<file path="config.mk">
export PLATFORM = asap7
export DESIGN_NAME = dzcpu_useq_flat
export DESIGN_NICKNAME = d
export VERILOG_FILES = /design/src/rtl/dzcpu_useq_if.sv /design/src/rtl/dzcpu_useq.sv /design/src/flat_wrapper.sv
export SDC_FILE = /design/constraint.sdc
export NUM_CORES = 1
export LEC_CHECK = 0
export ABC_AREA = 1
export BUFFER_PORTS_ARGS = -buffer_cell BUFx2_ASAP7_75t_R
export CAP_MARGIN = 0
export CORE_UTILIZATION = 39
export CORNER = TC
export CTS_BUF_LIST = BUFx8_ASAP7_75t_R
export DETAILED_ROUTE_END_ITERATION = 7
export PLACE_DENSITY_LB_ADDON = 0.05
export SLEW_MARGIN = 20
export SYNTH_ARGS = -nofsm -noshare
export SYNTH_HDL_FRONTEND = slang
export SYNTH_SLANG_ARGS = --single-unit
</file>
<file path="constraint.sdc">
# times in ps, capacitances in fF
create_clock -name iClock -period 310 [get_ports iClock]
set_input_delay 46.5 -clock iClock [delete_from_list [all_inputs] [get_ports iClock]]
set_output_delay 46.5 -clock iClock [all_outputs]
set_load 3 [all_outputs]
</file>
<file path="src/rtl/dzcpu_useq_if.sv">
// Bus bundle between the dzcpu micro-sequencer and its surroundings:
// memory read data, the two dispatch LUTs, the microcode ROM and the datapath strobes.
interface dzcpu_useq_if;
    logic [7:0] iMemByte;
    logic       iStall;
    logic [7:0] iLutIdx;
    logic [7:0] iCbLutIdx;
    logic [3:0] iFlow;
    logic       iJcb;
    logic       iFlagZ;
    logic [7:0] oMop;
    logic [7:0] oUopAddr;
    logic       oUopValid;
    logic       oPcInc;
    logic       oFlagUpdate;
    logic       oInstrDone;
    logic       oCbMode;
    logic       oUpcOverflow;

    modport slave (
        input  iMemByte, iStall, iLutIdx, iCbLutIdx, iFlow, iJcb, iFlagZ,
        output oMop, oUopAddr, oUopValid, oPcInc, oFlagUpdate, oInstrDone,
        output oCbMode, oUpcOverflow
    );

    modport master (
        output iMemByte, iStall, iLutIdx, iCbLutIdx, iFlow, iJcb, iFlagZ,
        input  oMop, oUopAddr, oUopValid, oPcInc, oFlagUpdate, oInstrDone,
        input  oCbMode, oUpcOverflow
    );
endinterface

</file>
<file path="src/rtl/dzcpu_useq.sv">
// dzcpu micro-sequencer: latches the opcode, dispatches through the main/CB LUT and
// walks the micro-PC through the ROM, turning each flow field into datapath strobes.
module dzcpu_useq (
    input  logic         iClock,
    input  logic         iReset,
    dzcpu_useq_if.slave  bus
);

    typedef enum logic [1:0] {
        FETCH  = 2'd0,
        DECODE = 2'd1,
        EXEC   = 2'd2
    } state_t;

    state_t     state, state_next;
    logic [7:0] mop, mop_next;
    logic [7:0] upc, upc_next;
    logic       cb, cb_next;
    logic       ovf, ovf_next;

    logic       flow_inc;
    logic       flow_fu;
    logic       flow_eof;

    logic       uop_valid;
    logic       pc_inc;
    logic       flag_update;
    logic       instr_done;

    // Flow field decode; reserved codes and nop fall through as a plain op.
    always_comb begin
        flow_inc = 1'b0;
        flow_fu  = 1'b0;
        flow_eof = 1'b0;
        case (bus.iFlow)
            4'd1: flow_inc = 1'b1;
            4'd2: flow_eof = 1'b1;
            4'd3: begin
                flow_inc = 1'b1;
                flow_eof = 1'b1;
            end
            4'd4: begin
                flow_fu  = 1'b1;
                flow_eof = 1'b1;
            end
            4'd5: begin
                flow_inc = 1'b1;
                flow_fu  = 1'b1;
                flow_eof = 1'b1;
            end
            4'd6: begin
                flow_inc = 1'b1;
                flow_eof = bus.iFlagZ;
            end
            4'd7: begin
                flow_inc = 1'b1;
                flow_eof = ~bus.iFlagZ;
            end
            default: ;
        endcase
    end

    always_comb begin
        state_next  = state;
        mop_next    = mop;
        upc_next    = upc;
        cb_next     = cb;
        ovf_next    = ovf;
        uop_valid   = 1'b0;
        pc_inc      = 1'b0;
        flag_update = 1'b0;
        instr_done  = 1'b0;
        case (state)
            FETCH: begin
                if (!bus.iStall) begin
                    mop_next   = bus.iMemByte;
                    state_next = DECODE;
                end
            end
            // The LUTs read the registered opcode, so a stall here cannot corrupt dispatch.
            DECODE: begin
                upc_next   = cb ? bus.iCbLutIdx : bus.iLutIdx;
                cb_next    = 1'b0;
                state_next = EXEC;
            end
            EXEC: begin
                if (!bus.iStall) begin
                    uop_valid = 1'b1;
                    pc_inc    = flow_inc;
                    if (bus.iJcb) begin
                        // A CB prefix ends this pass without completing the instruction.
                        cb_next    = 1'b1;
                        state_next = FETCH;
                    end else if (flow_eof) begin
                        flag_update = flow_fu;
                        instr_done  = 1'b1;
                        state_next  = FETCH;
                    end else begin
                        upc_next = upc + 8'd1;
                        if (upc == 8'hFF) begin
                            ovf_next = 1'b1;
                        end
                    end
                end
            end
            default: state_next = FETCH;
        endcase
    end

    always_ff @(posedge iClock or posedge iReset) begin
        if (iReset) begin
            state <= FETCH;
            mop   <= 8'h00;
            upc   <= 8'h00;
            cb    <= 1'b0;
            ovf   <= 1'b0;
        end else begin
            state <= state_next;
            mop   <= mop_next;
            upc   <= upc_next;
            cb    <= cb_next;
            ovf   <= ovf_next;
        end
    end

    assign bus.oMop         = mop;
    assign bus.oUopAddr     = upc;
    assign bus.oCbMode      = cb;
    assign bus.oUpcOverflow = ovf;
    assign bus.oUopValid    = uop_valid;
    assign bus.oPcInc       = pc_inc;
    assign bus.oFlagUpdate  = flag_update;
    assign bus.oInstrDone   = instr_done;

endmodule

</file>
<file path="src/flat_wrapper.sv">
// flat-port wrapper written by rule: the top's interface ports become plain ports
module dzcpu_useq_flat 
  (iClock, iReset, bus_iMemByte, bus_iStall, bus_iLutIdx, bus_iCbLutIdx, bus_iFlow, bus_iJcb, bus_iFlagZ, bus_oMop, bus_oUopAddr, bus_oUopValid, bus_oPcInc, bus_oFlagUpdate, bus_oInstrDone, bus_oCbMode, bus_oUpcOverflow);
  dzcpu_useq_if bus_i ();
  input  logic iClock;
  input  logic iReset;
  input wire logic [$bits(bus_i.iMemByte)-1:0] bus_iMemByte;
  input wire logic [$bits(bus_i.iStall)-1:0] bus_iStall;
  input wire logic [$bits(bus_i.iLutIdx)-1:0] bus_iLutIdx;
  input wire logic [$bits(bus_i.iCbLutIdx)-1:0] bus_iCbLutIdx;
  input wire logic [$bits(bus_i.iFlow)-1:0] bus_iFlow;
  input wire logic [$bits(bus_i.iJcb)-1:0] bus_iJcb;
  input wire logic [$bits(bus_i.iFlagZ)-1:0] bus_iFlagZ;
  output wire logic [$bits(bus_i.oMop)-1:0] bus_oMop;
  output wire logic [$bits(bus_i.oUopAddr)-1:0] bus_oUopAddr;
  output wire logic [$bits(bus_i.oUopValid)-1:0] bus_oUopValid;
  output wire logic [$bits(bus_i.oPcInc)-1:0] bus_oPcInc;
  output wire logic [$bits(bus_i.oFlagUpdate)-1:0] bus_oFlagUpdate;
  output wire logic [$bits(bus_i.oInstrDone)-1:0] bus_oInstrDone;
  output wire logic [$bits(bus_i.oCbMode)-1:0] bus_oCbMode;
  output wire logic [$bits(bus_i.oUpcOverflow)-1:0] bus_oUpcOverflow;
  assign bus_i.iMemByte = bus_iMemByte;
  assign bus_i.iStall = bus_iStall;
  assign bus_i.iLutIdx = bus_iLutIdx;
  assign bus_i.iCbLutIdx = bus_iCbLutIdx;
  assign bus_i.iFlow = bus_iFlow;
  assign bus_i.iJcb = bus_iJcb;
  assign bus_i.iFlagZ = bus_iFlagZ;
  assign bus_oMop = bus_i.oMop;
  assign bus_oUopAddr = bus_i.oUopAddr;
  assign bus_oUopValid = bus_i.oUopValid;
  assign bus_oPcInc = bus_i.oPcInc;
  assign bus_oFlagUpdate = bus_i.oFlagUpdate;
  assign bus_oInstrDone = bus_i.oInstrDone;
  assign bus_oCbMode = bus_i.oCbMode;
  assign bus_oUpcOverflow = bus_i.oUpcOverflow;
  dzcpu_useq u_core (.iClock(iClock), .iReset(iReset), .bus(bus_i));
endmodule
</file>
==> results of run 1 <==
[state kept, by name (all words and copies together) (netlist names)]
register,flops
u_core.bus.oUopAddr,8
u_core.bus.oCbMode,1
u_core.state,2
u_core.bus.oMop,8
u_core.bus.oUpcOverflow,1
[final timing paths]
check | end | slack (ps) | cells after the start
max | bus_oFlagUpdate | 11 | 7
min | u_core.bus.oMop[3] | 20 | 2
max reg2reg | u_core.bus.oUopAddr[6] | 49 | 6
min reg2reg | u_core.bus.oUopAddr[1] | 67 | 1
max in group asynchronous | u_core.bus.oUopAddr[7] | 237 | 2
min in group asynchronous | u_core.bus.oMop[4] | 40 | 2
[synth_stat cells]
cell and instances:
AND2x2 4, INVx3 1, DFFASRHQNx1 20, NOR2x1 28, NAND3x1 1, NOR2x2 1, OA211x2 2, BUFx2 2
AO32x1 1, AO21x1 12, AOI21x1 8, OA22x2 2, INVx1 28, INVx2 1, NAND2x1 11, AND4x1 1
OA21x2 3, NOR3x1 1, AO221x1 1, NAND2x2 2, XNOR2x2 2, OR2x2 1, AND3x1 3, BUFx3 2
XOR2x2 3, OAI22x1 1, OAI21x1 14, TIEHIx1 1
[cells by family (layout without fill, tap and decap cells)]
logic type,count (synthesis),after routing,synth area share
flops,20,20,0.380
compound gates,44,44,0.244
other cells,1,20,0.00219
buf+inv,34,90,0.0841
xor+xnor,5,5,0.0402
simple gates,53,53,0.249
[worst register-to-register path: stages, from the launching register on]
cell,delay [ps]
DFFASRHQNx1,77
INVx1,20
NOR2x1,28
AND3x1,26
AOI21x1,49
NOR2x1,30
NOR2x1,14
[power groups by stage]
stage	registers [mW]	logic, mW	clock network, mW
global route	0.158	0.317	0.0645
CTS	0.156	0.305	0.0629
finish	0.156	0.303	0.0614
detailed placement	0.158	0.304	0
global placement	0.157	0.301	0
floorplan	0.153	0.242	0
[layer usage]
| metal | part of all wire | up-vias |
|---|---|---|
| M6 | 0 | 0 |
| M2 | 0.36 | 813 |
| M4 | 0.059 | 39 |
| M3 | 0.50 | 83 |
| M7 | 0 | - |
| M5 | 0.075 | 0 |
| M1 | - | 625 |
[layout make-up]
cell class / instances / area share
Timing Repair Buffer: 56 / 0.154
Tap cell: 52 / 0.0569
Sequential cell: 20 / 0.284
Tie cell: 20 / 0.0328
Clock buffer: 3 / 0.0197
Inverter: 30 / 0.0508
Multi-Input combinational cell: 102 / 0.399
Clock inverter: 1 / 0.00273
[placed cells by master (no fill, tap or decap), types with 2 or more instances in the layout]
cell / instances
NAND2x1: 11
OAI21x1: 14
BUFx2: 54
DFFASRHQNx1: 20
OA21x2: 3
XNOR2x2: 2
BUFx3: 2
AO21x1: 12
AOI21x1: 8
AND2x2: 4
AND3x1: 3
OA22x2: 2
INVx1: 28
INVx3: 2
NOR2x1: 28
BUFx8: 3
OA211x2: 2
TIEHIx1: 20
XOR2x2: 3
NAND2x2: 2
[per-stage QoR]
stage,util,hold WS [ps],instances
2_1_floorplan,-,54.4,176
3_3_place_gp,0.525,66.4,280
3_5_place_dp,0.525,67.4,280
4_1_cts,0.537,20.0,284
5_1_grt,0.537,19.4,284
6_report,0.537,20.0,284
==> flow_metrics.env, run 1 <==
export IMPL_grt_pass1_wl_um=688
export IMPL_r2r_start="u_core.state[0]"
export IMPL_clk_pin_slew_worst_paths_ps=17
export IMPL_intPower_mw=0.283
export IMPL_postCtsHoldBufs=0
export IMPL_drt_iter0_drc=32
export IMPL_synthDistinctLibCells=28
export IMPL_cp_required_ps=264
export IMPL_layout_setup_ws_ps=11.3
export IMPL_yosys_area_top_type="DFFASRHQNx1"
export IMPL_start_util=0.401
export IMPL_io_buffers=54
export IMPL_status="finished clean"
export IMPL_clock_sinks=20
export IMPL_synth_top_area_frac=0.380
export IMPL_n_antenna_cell=0
export IMPL_grt_pass1_vias=1588
export IMPL_combPwrFrac=0.582
export IMPL_max_freq_ghz=3.35
export IMPL_avgViaCountPerCell=5.49
export IMPL_netlist_instances=157
export IMPL_slowest_delay_ps=74
export IMPL_core_area_sq_um=49.7
export IMPL_firstDrtPassIters=2
export IMPL_rows=26
export IMPL_htreeDepth=1
export IMPL_vdd_drop_max_mv=3.50
export IMPL_syn_area_sq_um=19.9
export IMPL_rsz0062_at_grt="no"
export IMPL_wl_m3_um=212
export IMPL_critPathMaxFanout=3
export IMPL_synth_seq_cells=20
export IMPL_grt_overflow_total=0
export IMPL_clock_skew_ps=1.84
export IMPL_drc_errors=0
export IMPL_fp_dieH_um=9.15
export IMPL_seq_area_frac_synth=0.380
export IMPL_die_w_um=9.15
export IMPL_hold_violations=0
export IMPL_multiInputGateArea_sq_um=10.6
export IMPL_area_growth_pct=33.8
export IMPL_cts_made_buffers=3
export IMPL_dieArea_sq_um=83.7
export IMPL_synthTopCellsByArea="DFFASRHQNx1, NOR2x1, OAI21x1"
export IMPL_p_sw_frac=0.456
export IMPL_clockRootBuffer="BUFx8"
export IMPL_routabilityCongestion=0.516
export IMPL_vias=1560
export IMPL_nets=266
export IMPL_crit_chain="INVx3, NAND2x2, NOR2x2, NAND2x2, NOR2x1, AND4x1, BUFx2"
export IMPL_wl_m2_um=154
export IMPL_start_kind="register"
export IMPL_cp_slowest_cell="DFFASRHQNx1"
export IMPL_pwr_share_clk=0.118
export IMPL_cts_resized=0
export IMPL_final_seq_area_sq_um=7.58
export IMPL_avgSynthCellArea_sq_um=0.127
export IMPL_leakagePower_nw=17.2
export IMPL_num_fill_cells=280
export IMPL_clk_latency_ps=45
export IMPL_cts_setup_buffers=0
export IMPL_finalCriticalPeriod_ps=299
export IMPL_cp_num_buf_inv=2
export IMPL_arrival_ps=252
export IMPL_p_per_area_nw_per_um2=19500
export IMPL_ys_warn_count=1
export IMPL_setup_tns_ps=0
export IMPL_total_power_mw=0.520
export IMPL_use_m2=0.117
export IMPL_final_cell_area_sq_um=26.7
export IMPL_dp_slack_ps=46.0
export IMPL_max_slew_margin=0.448
export IMPL_crit_type="register to output port"
export IMPL_tightest_slew_ps=177
export IMPL_setup_violations=0
export IMPL_drive_gt1_frac=0.353
export IMPL_hold_start="bus_iMemByte[3]"
export IMPL_antenna_left=0
export IMPL_grtUsagem4=0.0216
export IMPL_io_pins=55
export IMPL_report_final_slew_viol_count=0
export IMPL_max_cap_violations=0
export IMPL_routedWlPerCell_um=1.49
export IMPL_totalWireLength_um=424
export IMPL_crit_path_start="u_core.state[1]"
export IMPL_path_common_cell="NAND2x2"
export IMPL_switching_power_mw=0.237
export IMPL_dp_final_hpwl_um=348
export IMPL_clockBufferDepth=2
export IMPL_route_m4_wl_um=25
export IMPL_pwr_share_seq=0.300
export IMPL_min_period_over_period=0.964
export IMPL_grt_max_degree=21
export IMPL_busiest_layer="M3"
export IMPL_holdCritPathClass="input pin to register"
export IMPL_tritoncts="done"
export IMPL_use_m3=0.135
export IMPL_grtUsageTotal=0.0634
export IMPL_path_delay_family="simple AND/OR/NAND/NOR gates"
export IMPL_placed_area_sq_um=26.1
export IMPL_crit_path_end_kind="output port"
No activity file was read; power rests on OpenSTA's default activity.
==> run 2, diff against run 1 <==
--- a/config.mk
+++ b/config.mk
@@ -10,7 +10,7 @@
 export CAP_MARGIN = 0
 export CORE_UTILIZATION = 39
 export CORNER = TC
-export CTS_BUF_LIST = BUFx8_ASAP7_75t_R
+export CTS_BUF_LIST = BUFx4_ASAP7_75t_R BUFx8_ASAP7_75t_R
 export DETAILED_ROUTE_END_ITERATION = 7
 export PLACE_DENSITY_LB_ADDON = 0.05
 export SLEW_MARGIN = 20
==> flow_metrics.env, run 2 (synthesized netlist as in run 1, its figures left out) <==
export IMPL_r2r_slack_ps=51
export IMPL_final_util=0.536
export IMPL_num_fill_cells=276
export IMPL_layout_common_cells="BUFx2, INVx1, NOR2x1"
export IMPL_final_cell_area_sq_um=26.6
export IMPL_path_common_cell="NAND2x2"
export IMPL_crit_path_end_kind="output port"
export IMPL_cp_required_ps=264
export IMPL_report_final_slew_viol_count=0
export IMPL_core_area_sq_um=49.7
export IMPL_status="finished clean"
export IMPL_rsz0062_at_grt="no"
export IMPL_drc_errors=0
export IMPL_max_cap_violations=0
export IMPL_cts_made_buffers=3
export IMPL_crit_type="register to output port"
export IMPL_r2r_start="u_core.state[0]"
export IMPL_min_period_over_period=0.976
export IMPL_slowest_delay_ps=74
export IMPL_grt_pass1_wl_um=688
export IMPL_top_layer="M5"
export IMPL_start_kind="register"
export IMPL_tritoncts="done"
export IMPL_drt_iter0_drc=30
export IMPL_grt_pass1_vias=1587
export IMPL_io_buffers=54
export IMPL_dieArea_sq_um=83.7
export IMPL_htreeDepth=1
export IMPL_clk_pin_slew_worst_paths_ps=24
export IMPL_cp_slowest_cell="DFFASRHQNx1"
export IMPL_totalWireLength_um=423
export IMPL_clockRootBuffer="BUFx4"
export IMPL_dp_final_hpwl_um=348
export IMPL_vias=1554
export IMPL_vdd_drop_max_mv=3.70
export IMPL_hold_depth=2
export IMPL_io_pins=55
export IMPL_clockBufferDepth=2
export IMPL_total_power_mw=0.508
export IMPL_regToRegEndpoint="u_core.bus.oUopAddr[6]"
export IMPL_tightest_slew_ps=177
export IMPL_hold_violations=0
export IMPL_setup_tns_ps=0
export IMPL_area_growth_pct=33.6
export IMPL_reg2reg_depth=6
export IMPL_critPathMaxFanout=3
export IMPL_routedWlPerCell_um=1.48
export IMPL_layout_commonest_cell="BUFx2"
export IMPL_n_antenna_cell=0
export IMPL_min_to="u_core.bus.oMop[0]"
export IMPL_path_delay_family="simple AND/OR/NAND/NOR gates"
export IMPL_die_w_um=9.15
export IMPL_p_per_area_nw_per_um2=19100
export IMPL_arrival_ps=256
export IMPL_routabilityCongestion=0.516
export IMPL_wl_m3_um=212
export IMPL_clock_sinks=20
export IMPL_wl_m2_um=153
export IMPL_max_freq_ghz=3.30
export IMPL_placed_area_sq_um=26.1
export IMPL_avgViaCountPerCell=5.43
export IMPL_grt_max_degree=21
export IMPL_postCtsHoldBufs=0
export IMPL_grt_overflow_total=0
export IMPL_leakagePower_nw=17.1
export IMPL_grtUsageTotal=0.0632
export IMPL_cp_num_buf_inv=2
export IMPL_antenna_left=0
export IMPL_route_m4_wl_um=26
export IMPL_setup_violations=0
export IMPL_finalCriticalPeriod_ps=303
export IMPL_fp_dieH_um=9.15
export IMPL_drive_gt1_frac=0.359
export IMPL_fin_cells=286
export IMPL_rows=26
export IMPL_clk_latency_ps=53
export IMPL_hold_start="bus_iMemByte[0]"
export IMPL_clock_skew_ps=2.47
export IMPL_nets=268
export IMPL_holdCritPathClass="input pin to register"
export IMPL_max_slew_margin=0.448
export IMPL_firstDrtPassIters=2
export IMPL_start_util=0.401
export IMPL_numPlacedInstances=280
export IMPL_crit_chain="INVx3, NAND2x2, NOR2x2, NAND2x2, NOR2x1, AND4x1, BUFx3"
[run 2: cell count changes in the layout (fill, tap and decap cells not counted)]
| cell | previous run | this run |
|---|---|---|
| BUFx3 | 2 | 5 |
| BUFx2 | 54 | 53 |
| BUFx4 | 0 | 3 |
| BUFx8 | 3 | 0 |
[run 2: where the power goes]
part,switching (mW),internal (mW),leakage [nW]
Sequential,0.0329,0.122,3.40
Combinational,0.178,0.130,13.3
Clock,0.0260,0.0190,0.435
Total,0.236,0.271,17.1
[run 2: timing repair]
| item | in CTS | in global routing |
|---|---|---|
| setup buffers | 0 | 2 |
| resized for setup | 0 | 1 |
| setup endpoints to repair | 0 | 1 |
[run 2: cell type report]
type                            instances  area (sq um)  area share
Clock buffer                            3         0.306      0.0115
Clock inverter                          1        0.0729     0.00274
Inverter                               30          1.36      0.0509
Multi-Input combinational cell        102          10.6       0.399
Sequential cell                        20          7.58       0.285
Tap cell                               52          1.52      0.0569
Tie cell                               20         0.875      0.0328
Timing Repair Buffer                   58          4.30       0.161
[run 2: metal layers]
layer	vias up	GRT usage
M7	-	0
M6	0	0
M5	0	0.0325
M4	38	0.0216
M3	87	0.136
M2	800	0.117
M1	629	-
[run 2: metrics by stage]
| stage | worst slack [ps] | hold slack [ps] |
|---|---|---|
| 2_1_floorplan | 50.6 | 54.4 |
| 3_3_place_gp | 53.3 | 66.4 |
| 3_5_place_dp | 46.0 | 67.4 |
| 4_1_cts | 0.444 | 10.0 |
| 5_1_grt | 0.398 | 9.21 |
| 6_report | 7.33 | 10.4 |
[run 2: worst max path at each step]
stage,startpoint,end,slack (ps),depth (start not counted)
3_3_place_gp,u_core.state[0],u_core.bus.oUopAddr[6],53,6
4_1_cts,u_core.state[1],bus_oFlagUpdate,0.4,7
6_report,u_core.state[1],bus_oFlagUpdate,7,7
5_1_grt,u_core.state[1],bus_oFlagUpdate,0.4,7
3_5_place_dp,u_core.state[0],u_core.bus.oUopAddr[7],46,6
2_1_floorplan,u_core.state[1],bus_oFlagUpdate,51,6
==> run 3, diff against run 2 <==
--- a/config.mk
+++ b/config.mk
@@ -11,7 +11,9 @@
 export CORE_UTILIZATION = 39
 export CORNER = TC
 export CTS_BUF_LIST = BUFx4_ASAP7_75t_R BUFx8_ASAP7_75t_R
+export CTS_CLUSTER_SIZE = 30
 export DETAILED_ROUTE_END_ITERATION = 7
+export GPL_TIMING_DRIVEN = 0
 export PLACE_DENSITY_LB_ADDON = 0.05
 export SLEW_MARGIN = 20
 export SYNTH_ARGS = -nofsm -noshare
==> constraint.sdc (replaced) <==
# times in ps, capacitances in fF
create_clock -name iClock -period 310 [get_ports iClock]
set_input_delay 46.5 -clock iClock [delete_from_list [all_inputs] [get_ports iClock]]
set_output_delay 46.5 -clock iClock [all_outputs]
set_load 5 [all_outputs]
==> flow_metrics.env, run 3 (synthesized netlist as in run 1, its figures left out) <==
export IMPL_dieArea_sq_um=83.7
export IMPL_max_freq_ghz=3.29
export IMPL_fp_dieH_um=9.15
export IMPL_num_fill_cells=279
export IMPL_arrival_ps=257
export IMPL_n_antenna_cell=0
export IMPL_clk_latency_ps=53
export IMPL_clk_pin_slew_worst_paths_ps=25
export IMPL_start_kind="register"
export IMPL_drive_gt1_frac=0.370
export IMPL_tritoncts="done"
export IMPL_p_per_area_nw_per_um2=20100
export IMPL_grt_pass1_wl_um=714
export IMPL_crit_chain="INVx3, NAND2x2, NOR2x2, NAND2x2, NOR2x1, AND4x1, BUFx3"
export IMPL_hold_violations=0
export IMPL_layout_commonest_cell="BUFx2"
export IMPL_slowest_delay_ps=72
export IMPL_core_area_sq_um=49.7
export IMPL_drc_errors=0
export IMPL_nets=272
export IMPL_fin_cells=290
export IMPL_cts_made_buffers=3
export IMPL_rows=26
export IMPL_top_layer="M5"
export IMPL_critPathMaxFanout=3
export IMPL_max_slew_margin=0.459
export IMPL_io_buffers=54
export IMPL_totalWireLength_um=431
export IMPL_vias=1621
export IMPL_cp_num_buf_inv=2
export IMPL_avgViaCountPerCell=5.59
export IMPL_clock_sinks=20
export IMPL_status="finished clean"
export IMPL_wl_m3_um=220
export IMPL_clockBufferDepth=2
export IMPL_io_pins=55
export IMPL_area_growth_pct=35.3
export IMPL_crit_type="register to output port"
export IMPL_vdd_drop_max_mv=3.49
export IMPL_clockRootBuffer="BUFx4"
export IMPL_pwr_share_clk=0.084
export IMPL_clock_skew_ps=2.86
export IMPL_tightest_slew_ps=173
export IMPL_final_cell_area_sq_um=27.0
export IMPL_total_power_mw=0.541
export IMPL_intPower_mw=0.277
export IMPL_report_final_slew_viol_count=0
export IMPL_routabilityCongestion=0.540
export IMPL_min_period_over_period=0.979
export IMPL_switching_power_mw=0.264
export IMPL_layout_common_cells="BUFx2, INVx1, NOR2x1"
export IMPL_start_util=0.401
export IMPL_route_m4_wl_um=28
export IMPL_pwr_share_seq=0.283
export IMPL_postCtsHoldBufs=0
export IMPL_antenna_left=0
export IMPL_placed_area_sq_um=26.2
export IMPL_p_sw_frac=0.488
export IMPL_drt_iter0_drc=36
export IMPL_dp_final_hpwl_um=341
export IMPL_grt_max_degree=21
export IMPL_setup_tns_ps=0
export IMPL_max_cap_violations=0
export IMPL_grtUsageTotal=0.0650
export IMPL_htreeDepth=1
export IMPL_final_util=0.543
export IMPL_grt_overflow_total=0
export IMPL_setup_violations=0
export IMPL_rsz0062_at_grt="no"
export IMPL_grt_pass1_vias=1671
export IMPL_firstDrtPassIters=3
export IMPL_path_common_cell="NAND2x2"
export IMPL_holdCritPathClass="input pin to register"
export IMPL_cp_required_ps=264
export IMPL_crit_path_end_kind="output port"
export IMPL_wl_m2_um=146
export IMPL_routedWlPerCell_um=1.49
export IMPL_numPlacedInstances=282
export IMPL_leakagePower_nw=17.5
export IMPL_finalCriticalPeriod_ps=304
export IMPL_path_delay_family="simple AND/OR/NAND/NOR gates"
export IMPL_combPwrFrac=0.633
export IMPL_die_w_um=9.15
export IMPL_cp_slowest_cell="DFFASRHQNx1"
[run 3: changes by cell type in the layout (fill, tap and decap cells not counted), sizes merged]
cell	delta
BUF	+4
[run 3: repair_timing]
action / in CTS / in global routing
pin swaps: 2 / 0
setup endpoints to repair: 1 / 1
setup buffers: 3 / 1
gates cloned: 0 / 0
gates resized for setup: 1 / 0
[run 3: layout make-up]
type	instances	area [sq um]	area share
Tie cell	20	0.875	0.0324
Sequential cell	20	7.58	0.281
Clock inverter	1	0.0729	0.00270
Inverter	30	1.36	0.0503
Clock buffer	3	0.306	0.0114
Tap cell	52	1.52	0.0562
Buffer	4	0.321	0.0119
Timing Repair Buffer	58	4.30	0.160
Multi-Input combinational cell	102	10.6	0.394
[run 3: power by group through the flow]
| stage | sequential (mW) | clock, mW | combinational, mW |
|---|---|---|---|
| global placement | 0.156 | 0 | 0.329 |
| floorplan | 0.153 | 0 | 0.268 |
| CTS | 0.153 | 0.0464 | 0.342 |
| global route | 0.156 | 0.0479 | 0.358 |
| finish | 0.153 | 0.0454 | 0.343 |
| detailed placement | 0.157 | 0 | 0.332 |
[run 3: per-stage QoR]
stage                     hold slack, ps  worst slack (ps)
final                               9.70              6.39
after global routing                8.36             0.949
after CTS                           9.57              5.91
after detailed placement            67.4              38.2
after global placement              67.1              42.9
after floorplan                     54.4              24.9
[run 3: worst reg2reg max path: stages (launching register included)]
cell	delay (ps)
DFFASRHQNx1	74
BUFx3	30
INVx1	11
NOR2x1	26
AND3x1	26
AOI21x1	53
NOR2x1	32
NOR2x1	14
[run 3: metal layers]
metal,vias to the layer above,global-route usage
M3,93,0.136
M6,0,0
M7,-,0
M1,637,-
M5,0,0.0395
M2,850,0.120
M4,41,0.0211
[run 3: worst paths after layout]
path | start | end | slack (ps) | depth (start not counted)
max in group asynchronous | iReset | u_core.bus.oUpcOverflow | 247 | 2
min | bus_iMemByte[6] | u_core.bus.oMop[6] | 10 | 2
max reg2reg | u_core.state[0] | u_core.bus.oUopAddr[6] | 31 | 7
min in group asynchronous | iReset | u_core.bus.oMop[4] | 31 | 2
min reg2reg | u_core.bus.oUopAddr[1] | u_core.bus.oUopAddr[1] | 67 | 1
max | u_core.state[1] | bus_oFlagUpdate | 6 | 7
